### src/rtl/lru_pkg.sv
// lru_pkg: shared definitions for the LRU residency tracker.
//   idx_w(n) : bits needed to index n ways (at least 1)
//   cnt_w(c) : bits needed to count 0..c
//   lru_ev_e : the single event applied to the tracker state in a cycle
package lru_pkg;

  typedef enum logic [2:0] {
    EV_NONE,
    EV_HIT,
    EV_FILL,
    EV_EVICT,
    EV_INV,
    EV_FLUSH
  } lru_ev_e;

  function automatic int idx_w(input int n);
    return (n <= 2) ? 1 : $clog2(n);
  endfunction

  function automatic int cnt_w(input int c);
    return $clog2(c + 1);
  endfunction

endpackage

### src/rtl/lru_prio_enc.sv
// lru_prio_enc: lowest-set-bit priority encoder for the access request vector.
//   req   : request bits, one per way
//   valid : at least one bit of req is set
//   idx   : index of the lowest set bit (0 when valid=0)
module lru_prio_enc #(
  parameter int N     = 5,
  parameter int IDX_W = 3
) (
  input  logic [N-1:0]     req,
  output logic             valid,
  output logic [IDX_W-1:0] idx
);

  // Scan from the top down so the lowest set bit is the last one written.
  always_comb begin
    valid = 1'b0;
    idx   = '0;
    for (int i = N - 1; i >= 0; i--) begin
      if (req[i]) begin
        valid = 1'b1;
        idx   = IDX_W'(i);
      end
    end
  end

endmodule

### src/rtl/lru_tracker.sv
// lru_tracker: tracks which ways are resident and their recency order,
// evicting the least-recently-used way when a miss arrives at full capacity.
//   clk, rst             : clock, async active-high reset
//   tick                 : qualifies acc_req
//   acc_req              : per-way access request (lowest set bit wins)
//   inv_valid, inv_idx   : invalidate one way (ignored with an accepted access)
//   flush                : clear all residency (highest priority)
//   resident, occupancy  : registered residency flags and resident count
//   lru_idx, lru_valid   : least-recently-used resident way
//   hit                  : pulse, accepted access hit a resident way
//   evict_valid/evict_idx: pulse and index of the way displaced by a miss
//
// event    | meaning
// EV_NONE  | nothing changes
// EV_HIT   | accessed way resident, moves to rank 0
// EV_FILL  | miss with free capacity, inserted at rank 0
// EV_EVICT | miss at capacity, oldest way displaced
// EV_INV   | resident way removed, ranks behind it close up
// EV_FLUSH | everything cleared
module lru_tracker
  import lru_pkg::*;
#(
  parameter int NUM_WAYS = 5,
  parameter int CAPACITY = 4,
  localparam int IDX_W = idx_w(NUM_WAYS),
  localparam int CNT_W = cnt_w(CAPACITY)
) (
  input  logic                clk,
  input  logic                rst,
  input  logic                tick,
  input  logic [NUM_WAYS-1:0] acc_req,
  input  logic                inv_valid,
  input  logic [IDX_W-1:0]    inv_idx,
  input  logic                flush,
  output logic [NUM_WAYS-1:0] resident,
  output logic [CNT_W-1:0]    occupancy,
  output logic [IDX_W-1:0]    lru_idx,
  output logic                lru_valid,
  output logic                hit,
  output logic                evict_valid,
  output logic [IDX_W-1:0]    evict_idx
);

  logic [NUM_WAYS-1:0] res_q, res_n;
  logic [IDX_W-1:0]    rank_q [NUM_WAYS];
  logic [IDX_W-1:0]    rank_n [NUM_WAYS];
  logic [CNT_W-1:0]    occ_q, occ_n, occ_m1;
  logic [IDX_W-1:0]    lru_q, lru_n;
  logic                lru_valid_q;
  logic                hit_q, evict_valid_q;
  logic [IDX_W-1:0]    evict_idx_q, evict_idx_n;

  logic                sel_valid;
  logic [IDX_W-1:0]    sel_idx;
  logic                sel_res, inv_res;
  logic [IDX_W-1:0]    sel_rank, inv_rank, victim, lru_rank;
  logic                full;
  lru_ev_e             ev;

  lru_prio_enc #(
    .N     (NUM_WAYS),
    .IDX_W (IDX_W)
  ) u_prio_enc (
    .req   (acc_req),
    .valid (sel_valid),
    .idx   (sel_idx)
  );

  // Lookups are done by loop rather than direct indexing so that an
  // out-of-range inv_idx simply finds nothing.
  always_comb begin
    sel_res  = 1'b0;
    sel_rank = '0;
    inv_res  = 1'b0;
    inv_rank = '0;
    victim   = '0;
    for (int i = 0; i < NUM_WAYS; i++) begin
      if (IDX_W'(i) == sel_idx) begin
        sel_res  = res_q[i];
        sel_rank = rank_q[i];
      end
      if (IDX_W'(i) == inv_idx) begin
        inv_res  = res_q[i];
        inv_rank = rank_q[i];
      end
      if (res_q[i] && rank_q[i] == IDX_W'(CAPACITY - 1))
        victim = IDX_W'(i);
    end
  end

  assign full = (occ_q == CNT_W'(CAPACITY));

  always_comb begin
    ev = EV_NONE;
    if (flush)
      ev = EV_FLUSH;
    else if (tick && sel_valid)
      ev = sel_res ? EV_HIT : (full ? EV_EVICT : EV_FILL);
    else if (inv_valid && inv_res)
      ev = EV_INV;
  end

  // Non-resident ways are kept at rank 0 so the rank table stays canonical.
  always_comb begin
    res_n       = res_q;
    occ_n       = occ_q;
    evict_idx_n = '0;
    for (int i = 0; i < NUM_WAYS; i++) rank_n[i] = rank_q[i];

    for (int i = 0; i < NUM_WAYS; i++) begin
      unique case (ev)
        EV_HIT: begin
          if (IDX_W'(i) == sel_idx)
            rank_n[i] = '0;
          else if (res_q[i] && rank_q[i] < sel_rank)
            rank_n[i] = rank_q[i] + 1'b1;
        end
        EV_FILL, EV_EVICT: begin
          if (IDX_W'(i) == sel_idx) begin
            res_n[i]  = 1'b1;
            rank_n[i] = '0;
          end else if (ev == EV_EVICT && res_q[i] &&
                       rank_q[i] == IDX_W'(CAPACITY - 1)) begin
            res_n[i]  = 1'b0;
            rank_n[i] = '0;
          end else if (res_q[i]) begin
            rank_n[i] = rank_q[i] + 1'b1;
          end
        end
        EV_INV: begin
          if (IDX_W'(i) == inv_idx) begin
            res_n[i]  = 1'b0;
            rank_n[i] = '0;
          end else if (res_q[i] && rank_q[i] > inv_rank) begin
            rank_n[i] = rank_q[i] - 1'b1;
          end
        end
        EV_FLUSH: begin
          res_n[i]  = 1'b0;
          rank_n[i] = '0;
        end
        default: ;
      endcase
    end

    unique case (ev)
      EV_FILL:  occ_n = occ_q + CNT_W'(1);
      EV_INV:   occ_n = occ_q - CNT_W'(1);
      EV_FLUSH: occ_n = '0;
      default:  ;
    endcase

    if (ev == EV_EVICT) evict_idx_n = victim;
  end

  // LRU is derived from the next state so it can be registered with it.
  // When occ_n is 0 nothing is resident, so the search finds nothing.
  always_comb begin
    occ_m1   = occ_n - CNT_W'(1);
    lru_rank = IDX_W'(occ_m1);
    lru_n    = '0;
    for (int i = 0; i < NUM_WAYS; i++) begin
      if (res_n[i] && rank_n[i] == lru_rank) lru_n = IDX_W'(i);
    end
  end

  always_ff @(posedge clk or posedge rst) begin
    if (rst) begin
      res_q         <= '0;
      occ_q         <= '0;
      lru_q         <= '0;
      lru_valid_q   <= 1'b0;
      hit_q         <= 1'b0;
      evict_valid_q <= 1'b0;
      evict_idx_q   <= '0;
      for (int i = 0; i < NUM_WAYS; i++) rank_q[i] <= '0;
    end else begin
      res_q         <= res_n;
      occ_q         <= occ_n;
      lru_q         <= lru_n;
      lru_valid_q   <= (occ_n != '0);
      hit_q         <= (ev == EV_HIT);
      evict_valid_q <= (ev == EV_EVICT);
      evict_idx_q   <= evict_idx_n;
      for (int i = 0; i < NUM_WAYS; i++) rank_q[i] <= rank_n[i];
    end
  end

  assign resident    = res_q;
  assign occupancy   = occ_q;
  assign lru_idx     = lru_q;
  assign lru_valid   = lru_valid_q;
  assign hit         = hit_q;
  assign evict_valid = evict_valid_q;
  assign evict_idx   = evict_idx_q;

endmodule
### config.mk
export PLATFORM = ihp-sg13g2
export DESIGN_NAME = lru_tracker
export DESIGN_NICKNAME = d
export VERILOG_FILES = /design/src/rtl/lru_pkg.sv /design/src/rtl/lru_prio_enc.sv /design/src/rtl/lru_tracker.sv
export SDC_FILE = /design/constraint.sdc
export NUM_CORES = 1
export LEC_CHECK = 0
export BUFFER_PORTS_ARGS = -buffer_cell sg13g2_buf_2
export CAP_MARGIN = 5
export CORE_UTILIZATION = 45
export CTS_CLUSTER_SIZE = 5
export DETAILED_ROUTE_END_ITERATION = 10
export HOLD_SLACK_MARGIN = 0.08
export PLACE_DENSITY = 0.59
export SYNTH_ARGS = -nofsm -noshare
export SYNTH_HDL_FRONTEND = slang
export SYNTH_SLANG_ARGS = --single-unit
export TNS_END_PERCENT = 10
### constraint.sdc
create_clock -name clk -period 3.3 [get_ports clk]
set_input_delay 0.495 -clock clk [delete_from_list [all_inputs] [get_ports clk]]
set_output_delay 0.495 -clock clk [all_outputs]
set_load 0.02 [all_outputs]
Yosys cells after proc, flatten, opt, wreduce, memory -nomap -nowiden
Index checks and enable logic that the tools add are counted.
{ "totals": {"reg_bits": 32, "in_bits": 13, "elab_cells": 207} }
{ "classes": {"addsub": 13, "n_lt_le_gt_ge": 10, "n_eq_ne": 28, "n_mux": 105, "reduce_logical": 38} }
{ "ops": {"columns": ["cell", "count"], "rows": [
  ["$mux W3", 60],
  ["$pmux W3 S4", 5],
  ["$mux W1", 33],
  ["$logic_and A1 B1 Y1", 30],
  ["$eq A3 B2 Y1 const B", 7],
  ["$sub A3 B1 Y3 const B", 7],
  ["$add A3 B1 Y3 const B", 6],
  ["$gt A3 B3 Y1", 5],
  ["$lt A3 B3 Y1", 5],
  ["$pmux W1 S3", 5],
  ["$eq A2 B3 Y1 const A", 4],
  ["$eq A3 B3 Y1", 4],
  ["$eq A3 B3 Y1 const B", 3],
  ["$ne A3 B3 Y1 const B", 3],
  ["$pmux W3 S3", 1],
  ["$eq A1 B3 Y1 const A", 2],
  ["$eq A3 B3 Y1 const A", 2],
  ["$logic_not A3 Y1", 2],
  ["$reduce_bool A3 Y1", 2],
  ["$ne A4 B4 Y1 const B", 1],
  ["$reduce_and A4 Y1", 1],
  ["$reduce_bool A4 Y1", 1],
  ["$eq A3 B1 Y1 const B", 1],
  ["$reduce_and A3 Y1", 1],
  ["3 further kinds", 3]
]} }

Depth between registers and ports, before layout
Gate-level depths: netlist (run 1).
{ "logic_depth": {"word_depth": 26, "depth_mapped": 17} }

Hierarchy
A second synthesis (run 1) with hierarchy kept.
{ "hier_totals": {"cells_unflattened": 547, "area_unflattened_um2": 6844.6} }
{ "by_module_without_submodules": {"columns": ["mod", "instances", "cells_per_inst", "area_each_um2", "seq_area_each_um2"], "rows": [
  ["lru_tracker", 1, 539, 6764.7, 1567.6],
  ["lru_prio_enc", 1, 8, 79.8, 0.0]
]} }

Least setup slack after synthesis (run 1)
Ideal clock, no wire load.
{ "synth_path": {"path_kind": "in2reg", "start": "in acc_req[3]", "end": "reg lru_q[0] (netlist: lru_idx[0])", "setup_ns": 0.117, "t_arrival_ns": 2.313, "required_ns": 3.183, "path_slack_ns": 0.870, "stages": 14, "path_cell_list": "buf_8 or4_1 buf_2 nor2_2 a221oi_1 buf_1 a21o_1 o21ai_1 nand3_1 a221oi_1 xnor2_1 mux2_2 a221oi_1 a21o_1"} }
{ "synth_between": {"elab_chain_cells": 25, "word_cells_on_any_way": 95} }
{ "synth_rtl": {"columns": ["element", "line_no", "rtl"], "rows": [
  ["from (decl)", "lru_tracker.sv:31", "input logic [NUM_WAYS-1:0] acc_req,"],
  ["parallel branches: the longest is 24 deep, another holds $mux W3", null, null],
  ["$mux W3 (*)", "lru_tracker.sv:163", "if (res_n[i] && rank_n[i] == lru_rank) lru_n = IDX_W'(i);"],
  ["net lru_n[0]", "lru_tracker.sv:48", "logic [IDX_W-1:0] lru_q, lru_n;"],
  ["to (signal assigned)", "lru_tracker.sv:180", "lru_q <= lru_n;"],
  ["to (decl)", "lru_tracker.sv:48", null]
]} }
Mark *: on every way through the listed nets, which the timed path passes.
A chain may end at the register's enable or synchronous reset.

Final worst setup path (run 1)
{ "layout_path": {"start": "in acc_req[2]", "end": "reg lru_q[0] (netlist: lru_idx[0])"} }
{ "layout_between": {"elab_chain_cells": 24, "word_cells_on_any_way": 93} }
{ "layout_rtl": {"columns": ["element", "line_no"], "rows": [
  ["parallel branches: the longest is 23 deep, another holds $mux W3", null],
  ["$mux W3 (*)", "lru_tracker.sv:163"],
  ["net lru_n[0]", "lru_tracker.sv:48"]
]} }
Marks and branches as above.

==> run metrics, run 1 <==
design area=about 0.0070 sq mm; Buf/Inv on CP=3; # port buffers=29; Clk pin slew, worst setup/hold paths=around 0.040 ns; CP Data Required Time=approximately 3.4 ns; Clock Path Buffers=2; most frequent cells in the layout=o21ai_1, nand2_1, a21oi_1, nor2_1, inv_1; detailed placement HPWL=15400 microns; post-route antenna net violation count=0; DR pass1 iterations=5; HP Class=reg2reg; critical path class=in2reg; number of DRC markers in iteration 0=roughly 420; Critical Path Slowest Stage Cell=a221oi_1; tap cells=0; register area share after synthesis=a little under a quarter; pins over their fanout limit=0; pwr dens=202 mW/mm^2; # nets final=between 600 and 700; Clock Sinks=32; fin. max-slew vios=0; min cycle time layout=2.77 ns; Post-Route WL=roughly 19000 microns; Cells after Synth=567; final RePlAce weighted congestion=about 0.59; commonest non-fill, non-tap cell in the layout=o21ai_1; largest net degree at the start of global routing=9; Post-Syn Nets=580; Post-Syn Area=between 0.006 and 0.007 sq mm; LEAKAGE=approximately 0.5 uW; Overflow after GRT=0; Startpoint Class=input pin; CTS root buf=buf_4; Data arrival, critical path=2.88 ns; Metal4 Routed Length=~1800 microns; Post-DP Area=0.00686 sq mm; Final Hold Fails=0; H-Tree Depth=3; Crit Path Max Fanout=8; # setup viols final=0; Worst-Margin Slew=~0.45 ns; RSZ-0062 raised after global routing=false; Mean Syn Cell Area=between 10 and 15 sq um; element type at the critical path end=flip-flop; synth warn=1; global-route usage over all layers=about 10%; slowest stage delay, CP=0.32 ns; share of cells above drive strength 1=approximately 8.3%; vias per inst=about 7.6; die area=roughly 0.025 sq mm; maximum vdd ir drop=approximately 4.3 mV; DR vias=between 4000 and 5000; Max Freq=361 MHz; #FFs+latches synth=32; DRC Markers=0; WL Metal3=8060 microns; Max Cap Viol=0; initial core utilization=between 40% and 50%; hold_buf cts=0; Placeable Area=approximately 0.015 sq mm; Crit path max-delay family=compound AO/OA/AOI/OAI gates; PnR worst setup slack=approximately 0.53 ns; per-cell routed wire length=roughly 32 microns; # rows=32; number of diodes=0; max_slew headroom=slightly above 80%; wl on Metal2=a little under 9000 microns; run status=complete, no violations; Post-Place Setup Slack=approximately 0.33 ns; Horiz. Die Dim=approximately 160 microns; # IOs=30; CTS tree=done; Die Span Y=about 160 microns; Power Total=~1400 uW; post-CTS setup buffer count=0; Yosys cell types=38; vias in the first global route=about 4200; area grow syn2layout=2.64%; crit share post-route=83.9%; first-pass GRT wire length=a little under 30000 microns; initial antenna violation count=0; worst skew pair latency=~0.23 ns; PostCTS Resize Cnt=0; setup_tns=0 ns; Clock Skew=about 0.016 ns; CP cell instances=buf_2 -> buf_1 -> or4_1 -> nor2_2 -> a221oi_1 -> buf_1 -> a21o_1 -> o21ai_1 -> nand3_1 -> a221oi_1 -> xnor2_1 -> mux2_2 -> a221oi_1 -> a21o_1; TritonCTS Buffers=9; crit-path most repeated cell=a221oi_1; fin util=~47%
logic make-up after synthesis:
group,Yosys count,synth area share [%]
AO/OA/AOI/OAI,162,25.6
XOR/XNOR,7,1.49
buffers and inverters,95,10.8
flip-flops,32,23.0
multiplexers,11,3.25
AND/OR/NAND/NOR,260,35.8
final cells by class:
cell class	count	area, sq um
clock buffers	9	131
fillers	950	7810
inverters	42	229
multi-input cells	440	4510
flip-flops and latches	32	1570
repair buffers	69	555
path summary, 6_finish.rpt:
| kind | from | end | slack (ns) | cells past startpoint |
|---|---|---|---|---|
| max in group asynchronous | rst | rank_q[4]$_DFF_PP0_ | 1.98 | 5 |
| hold / removal | resident[3]$_DFF_PP0_ | resident[3]$_DFF_PP0_ | 0.38 | 2 |
| setup / recovery | acc_req[2] | lru_idx[0]$_DFF_PP0_ | 0.53 | 14 |
| setup reg to reg | resident[3]$_DFF_PP0_ | lru_idx[0]$_DFF_PP0_ | 0.71 | 12 |
| hold reg to reg | resident[3]$_DFF_PP0_ | resident[3]$_DFF_PP0_ | 0.38 | 2 |
| min in group asynchronous | rst | evict_valid$_DFF_PP0_ | 0.60 | 2 |
flip-flops by register name, indices dropped and copies added, names as in the netlist:
signal,count
resident,5
evict_idx,3
hit,1
rank_q,15
occupancy,3
lru_valid,1
lru_idx,3
evict_valid,1
layer usage:
layer	track usage, %	part of all wire, %	vias up
Metal1	-	-	2101
Metal4	1.03	9.4	20
Metal5	0.116	0.79	-
Metal3	15.9	43	313
Metal2	25.6	47	2092
synthesized netlist by cell type:
library cell	instances	area (sq um)
a21o_1	25	318
a21oi_1	44	399
a21oi_2	1	14.5
a221oi_1	29	421
a22oi_1	13	141
and2_1	25	227
and2_2	1	10.9
and3_1	11	140
and4_1	8	116
buf_1	37	269
buf_16	1	45.4
buf_2	8	72.6
buf_4	5	72.6
buf_8	2	47.2
dfrbpq_1	32	1570
inv_1	42	229
mux2_1	9	163
mux2_2	1	20.0
mux4_1	1	38.1
nand2_1	48	348
nand2_2	1	10.9
nand2b_1	13	118
nand3_1	33	299
nand3b_1	8	102
nand4_1	11	120
nor2_1	43	312
nor2_2	2	21.8
nor2b_1	9	81.6
nor2b_2	1	12.7
nor3_1	15	136
nor4_1	13	142
nor4_2	3	65.3
o21ai_1	50	454
or2_1	7	63.5
or3_1	2	25.4
or4_1	6	87.1
xnor2_1	3	43.5
xor2_1	4	58.1
power by group:
group          switching [uW]  internal (uW)  total, uW
Sequential               50.1            601        652
Clock                     106           99.9        207
Combinational             351            201        552
Total                     508            902       1410
per-stage QoR:
stage,hold WS [ns],std cells
after floorplan,0.341,567
after global placement,0.369,583
after CTS,0.376,592
final,0.380,592
after detailed placement,0.364,583
after global routing,0.403,592
worst reg2reg max path, stage delays in order (launching register included):
cell and delay, ns:
dfrbpq_1 0.21, buf_1 0.17, nand2b_1 0.08, o21ai_1 0.07, a221oi_1 0.41, and2_1 0.28, a21oi_1 0.10, a221oi_1 0.22
xor2_1 0.34, xor2_1 0.20, and4_1 0.20, a221oi_1 0.07, a21o_1 0.13
Note: power is estimated with default switching activity, not from simulation.
==> inputs of run 2 (changes only) <==
- ABC_AREA: default -> 1
- PLACE_DENSITY: 0.59 -> 0.62
- clock period: 3.3 -> 2.51 ns (I/O delays scaled with it)
==> run metrics, run 2 <==
share of cells above drive strength 1=between 10 and 15%; Startpoint Class=input pin; Filler cells=857; Yosys cell types=26; TritonCTS Buffers=9; Cells after Synth=around 560; DR pass1 iterations=5; # rows=30; fin. max-slew vios=0; most area-consuming cells after synthesis=dfrbpq_1, nand2_1, nand3_1; PostCTS Resize Cnt=0; min cycle time layout=2.22 ns; mux cell area share after synthesis=0%; top_reg_cell synth=dfrbpq_1; crit share post-route=88.6%; max_slew headroom=between 80% and 90%; Post-Place Setup Slack=0.109 ns; post-CTS setup buffer count=0; # port buffers=29; #FFs+latches synth=32; worst skew pair latency=0.23 ns; Final Hold Fails=0; detailed placement HPWL=roughly 12000 microns; synthesized-area fraction occupied by and/or/nand/nor cells=approximately half; # setup viols final=0; Overflow after GRT=0; PnR worst setup slack=0.286 ns; main combinational cell family by area after synthesis=simple AND/OR/NAND/NOR gates; Mean Syn Cell Area=roughly 11 sq um; HP Class=reg2reg; register area share after synthesis=26.2%; Crit Path Max Fanout=7; post-route antenna net violation count=0; Post-Syn Area=0.00598 sq mm; slowest stage delay, CP=0.33 ns; RSZ-0062 raised after global routing=false; global-route usage over all layers=a little under a tenth; Yosys top cell area share=a little over a quarter; Clock Path Buffers=2; Post-synth top cells=nand2_1, nand3_1, nor2_1; setup_tns=0 ns; die area=~0.023 sq mm; vias in the first global route=about 3600; hold_buf cts=0; commonest non-fill, non-tap cell in the layout=nand2_1; CP cell instances=buf_2 -> buf_1 -> nor3_1 -> nand2_1 -> o21ai_1 -> nor2_2 -> a22oi_1 -> nand2_1 -> nand2_1 -> nor2_1 -> nand2_1 -> nand2_1 -> nor2_1 -> nand2_1 -> nand2_1 -> nand2_1 -> nor2_1 -> nand2_1 -> nor2_2 -> a21oi_1; run status=complete, no violations; Crit path max-delay family=simple AND/OR/NAND/NOR gates; Data arrival, critical path=about 2.3 ns; # nets final=619; initial antenna violation count=0; area grow syn2layout=5.83%; maximum vdd ir drop=3.81 mV; Placeable Area=around 0.013 sq mm; final RePlAce weighted congestion=about 0.52; Die Span Y=about 150 microns; DRC Markers=0; pins over their fanout limit=0; Critical Path Slowest Stage Cell=nor3_1; Clock Skew=around 0.017 ns; Post-Syn Nets=roughly 580; most frequent cells in the layout=nand2_1, nand3_1, nor2_1, inv_1, a21oi_1; xor/xnor share of the synthesized area=under 10%; largest net degree at the start of global routing=9; Clock Sinks=32; per-cell routed wire length=~25 microns; pwr dens=241 mW/mm^2; tap cells=0; element type at the critical path end=flip-flop; cell taking the most area after synthesis=dfrbpq_1; fin util=roughly half; vias per inst=6.36; Max Freq=approximately 450 MHz; synth warn=1; DR vias=between 3000 and 4000; LEAKAGE=about 0.43 uW; Horiz. Die Dim=150 microns; # IOs=30; most common cell in the synthesized netlist=nand2_1; first-pass GRT wire length=about 23000 microns; Clk pin slew, worst setup/hold paths=0.04 ns; CTS root buf=buf_4; Worst-Margin Slew=about 0.35 ns; CP Data Required Time=~2.6 ns; max reg flops=15; initial core utilization=46.0%; Buf/Inv on CP=2; number of DRC markers in iteration 0=~320; Power Total=1530 uW; critical path class=in2reg; most flop-heavy register=rank_q; Max Cap Viol=0; H-Tree Depth=3; crit-path most repeated cell=nand2_1; Post-Route WL=14900 microns; CTS tree=done; area fraction in compound gates after synthesis=between 10% and 20%; number of diodes=0
## run 2: cell count changes in the layout (fill, tap and decap cells not counted), sizes merged, moves of 16 or more
cell,delta
o21ai,-19
inv,+20
a21o,-23
nor2,+33
buf,-17
a221oi,-28
nand3,+35
nand2,+122
and2,-26
nor4,-16
## run 2: final timing paths
path	start	to	slack, ns	cells past startpoint
setup / recovery	inv_idx[2]	lru_idx[1]$_DFF_PP0_	0.29	20
hold / removal	resident[0]$_DFFE_PP0P_	resident[0]$_DFFE_PP0P_	0.39	2
setup reg to reg	resident[2]$_DFF_PP0_	lru_idx[1]$_DFF_PP0_	0.41	15
hold reg to reg	resident[0]$_DFFE_PP0P_	resident[0]$_DFFE_PP0P_	0.39	2
max in group asynchronous	rst	hit$_DFF_PP0_	1.48	4
min in group asynchronous	rst	rank_q[7]$_DFF_PP0_	0.50	2
## run 2: kinds of logic after synthesis
group	after synthesis
AND/OR/NAND/NOR	360
buffers and inverters	83
AO/OA/AOI/OAI	74
flip-flops	32
XOR/XNOR	15
## run 2: metrics by stage
stage	hold slack, ns	cells	area (sq um)
after floorplan	0.333	564	5980
after global placement	0.370	595	6200
after detailed placement	0.374	595	6200
after CTS	0.386	604	6330
after global routing	0.421	604	6330
final	0.386	604	6330
## run 2: layer usage
| layer | vias up | GRT usage (%) | wire, microns |
|---|---|---|---|
| Metal5 | - | 0 | 28 |
| Metal4 | 4 | 0.512 | 1290 |
| Metal3 | 200 | 14.6 | 6580 |
| Metal2 | 1718 | 22.6 | 6960 |
| Metal1 | 1917 | - | - |
## run 2: report_power, final
group	internal, uW	total [uW]	switching (uW)
sequential	756	804	47.4
clock	131	265	133
combinational	164	459	295
## run 2: worst register-to-register path: cells and delay by family, from the launching register on
family	cells	stage delay (ns)
AO/OA/AOI/OAI	3	0.43
XOR/XNOR	1	0.10
buffers and inverters	1	0.20
flip-flops	1	0.31
AND/OR/NAND/NOR	10	0.96
## run 2: layout make-up
type                    count  area (sq um)  share of cell area [%]
inverters                  62           341                    5.39
clock buffers               9           131                    2.06
multi-input cells         449          3860                    61.0
flip-flops and latches     32          1570                    24.8
repair buffers             52           430                    6.79
==> inputs of run 3 (changes only) <==
--- a/config.mk
+++ b/config.mk
@@ -7,3 +7,2 @@
 export LEC_CHECK = 0
-export ABC_AREA = 1
 export BUFFER_PORTS_ARGS = -buffer_cell sg13g2_buf_2
==> constraint.sdc (replaced) <==
create_clock -name clk -period 2.51 [get_ports clk]
set_input_delay 0.502 -clock clk [delete_from_list [all_inputs] [get_ports clk]]
set_output_delay 0.502 -clock clk [all_outputs]
set_load 0.02 [all_outputs]
==> run metrics, run 3 (synthesis gave the netlist of run 1 again) <==
pwr dens=about 250 mW/mm^2; slowest stage delay, CP=roughly 0.27 ns; pins over their fanout limit=0; vias in the first global route=between 4000 and 5000; # port buffers=29; CP Data Required Time=2.62 ns; # nets final=740; most flop-heavy register=rank_q; tap cells=0; # rows=32; Buf/Inv on CP=5; Startpoint Class=input pin; share of cells above drive strength 1=a little under an eighth; Die Span Y=approximately 160 microns; number of DRC markers in iteration 0=around 470; fin util=55.0%; per-cell routed wire length=27.5 microns; dpl cells=around 700; CP cell instances=buf_2 -> or4_1 -> nor2_2 -> buf_2 -> a221oi_1 -> a221oi_1 -> buf_1 -> buf_1 -> or3_1 -> buf_1 -> a221oi_1 -> a22oi_1 -> or4_1 -> a221oi_1 -> a21o_1; area grow syn2layout=19.5%; Worst-Margin Slew=~0.45 ns; first-pass GRT wire length=~31000 microns; min cycle time layout=between 2 and 2.5 ns; CTS root buf=buf_4; most frequent cells in the layout=buf_1, o21ai_1, nand2_1, buf_2; CTS tree=done; final RePlAce weighted congestion=about 0.56; max reg flops=15; critical path class=in2reg; Clock Skew=between 0.01 and 0.015 ns; initial antenna violation count=0; commonest non-fill, non-tap cell in the layout=buf_1; Data arrival, critical path=2.53 ns; Horiz. Die Dim=158 microns; number of diodes=0; maximum vdd ir drop=4.51 mV; DR pass1 iterations=5; TritonCTS Buffers=9; fin. max-slew vios=0; HP Class=reg2reg; post-route insts no fill=725; run status=complete, no violations; LEAKAGE=0.438 uW; hold_buf cts=0; max_slew headroom=82.2%; Hold WS=approximately 0.40 ns; # IOs=30; Clk pin slew, worst setup/hold paths=0.04 ns; Crit path max-delay family=compound AO/OA/AOI/OAI gates; element type at the critical path end=flip-flop; post-route antenna net violation count=0; Clock Sinks=32; H-Tree Depth=3; Overflow after GRT=0; detailed placement HPWL=around 16000 microns; die area=around 0.025 sq mm; Max Freq=approximately 410 MHz; crit-path most repeated cell=a221oi_1; crit share post-route=a little over nine tenths; vias per inst=6.86; Final Hold Fails=0; DR vias=about 5000; Post-Route WL=~20000 microns; Placeable Area=approximately 0.015 sq mm; Crit Path Max Fanout=5; global-route usage over all layers=10.9%; # setup viols final=0; DRC Markers=0; Post-DP Area=0.00781 sq mm; Critical Path Slowest Stage Cell=or4_1; worst skew pair latency=roughly 0.23 ns; Clock Path Buffers=2; design area=about 0.0081 sq mm; largest net degree at the start of global routing=9; initial core utilization=46.0%; Max Cap Viol=0
run 3: stage by stage:
step                power, uW  TNS [ns]  worst slack (ns)
floorplan                1370         0            0.0727
global placement         1670    -0.423            -0.188
detailed placement       1690    -0.471            -0.201
CTS                      1960         0            0.0379
global route             2120   -0.0243           -0.0243
finish                   2000         0            0.0942
run 3: final timing paths:
kind                                          from                 endpoint  slack (ns)  cells after the start
setup reg to reg              rank_q[10]$_DFF_PP0_     lru_idx[0]$_DFF_PP0_        0.19                     14
min in group asynchronous                      rst   evict_idx[0]$_DFF_PP0_        0.64                      2
setup / recovery                        acc_req[3]     lru_idx[0]$_DFF_PP0_        0.09                     15
hold reg to reg            resident[0]$_DFFE_PP0P_  resident[0]$_DFFE_PP0P_        0.40                      2
hold / removal             resident[0]$_DFFE_PP0P_  resident[0]$_DFFE_PP0P_        0.40                      2
max in group asynchronous                      rst      rank_q[3]$_DFF_PP0_        1.41                      4
run 3: area by class of cell:
class	instances	area (sq um)
timing repair buffer	202	1660
fill	940	6660
multi-input combinational	440	4550
sequential	32	1570
clock buffer	9	131
inverter	42	229
run 3: repair_timing:
action | 4_1_cts | 5_1_grt
setup endpoints to repair | 0 | 3
endpoints found under the hold margin | 0 | 0
setup buffers | 0 | 12
resized for setup | 0 | 22
run 3: where the power goes:
group	internal [uW]	switching [uW]
sequential	791	65.9
combinational	368	505
clock	131	139
total	1290	710
run 3: worst min-delay path: stages, from the launching register on:
cell      delay (ns)
dfrbpq_1        0.22
inv_1           0.08
a22oi_1         0.06
run 3: per-layer routing:
layer   share of wire, %  up-vias  routed length, microns  track usage, %
Metal5              0.47        -                      93               0
Metal4                10       12                    2070            1.28
Metal3                45      325                    8960            17.6
Metal2                44     2266                    8840            25.9
Metal1                 -     2370                       -               -
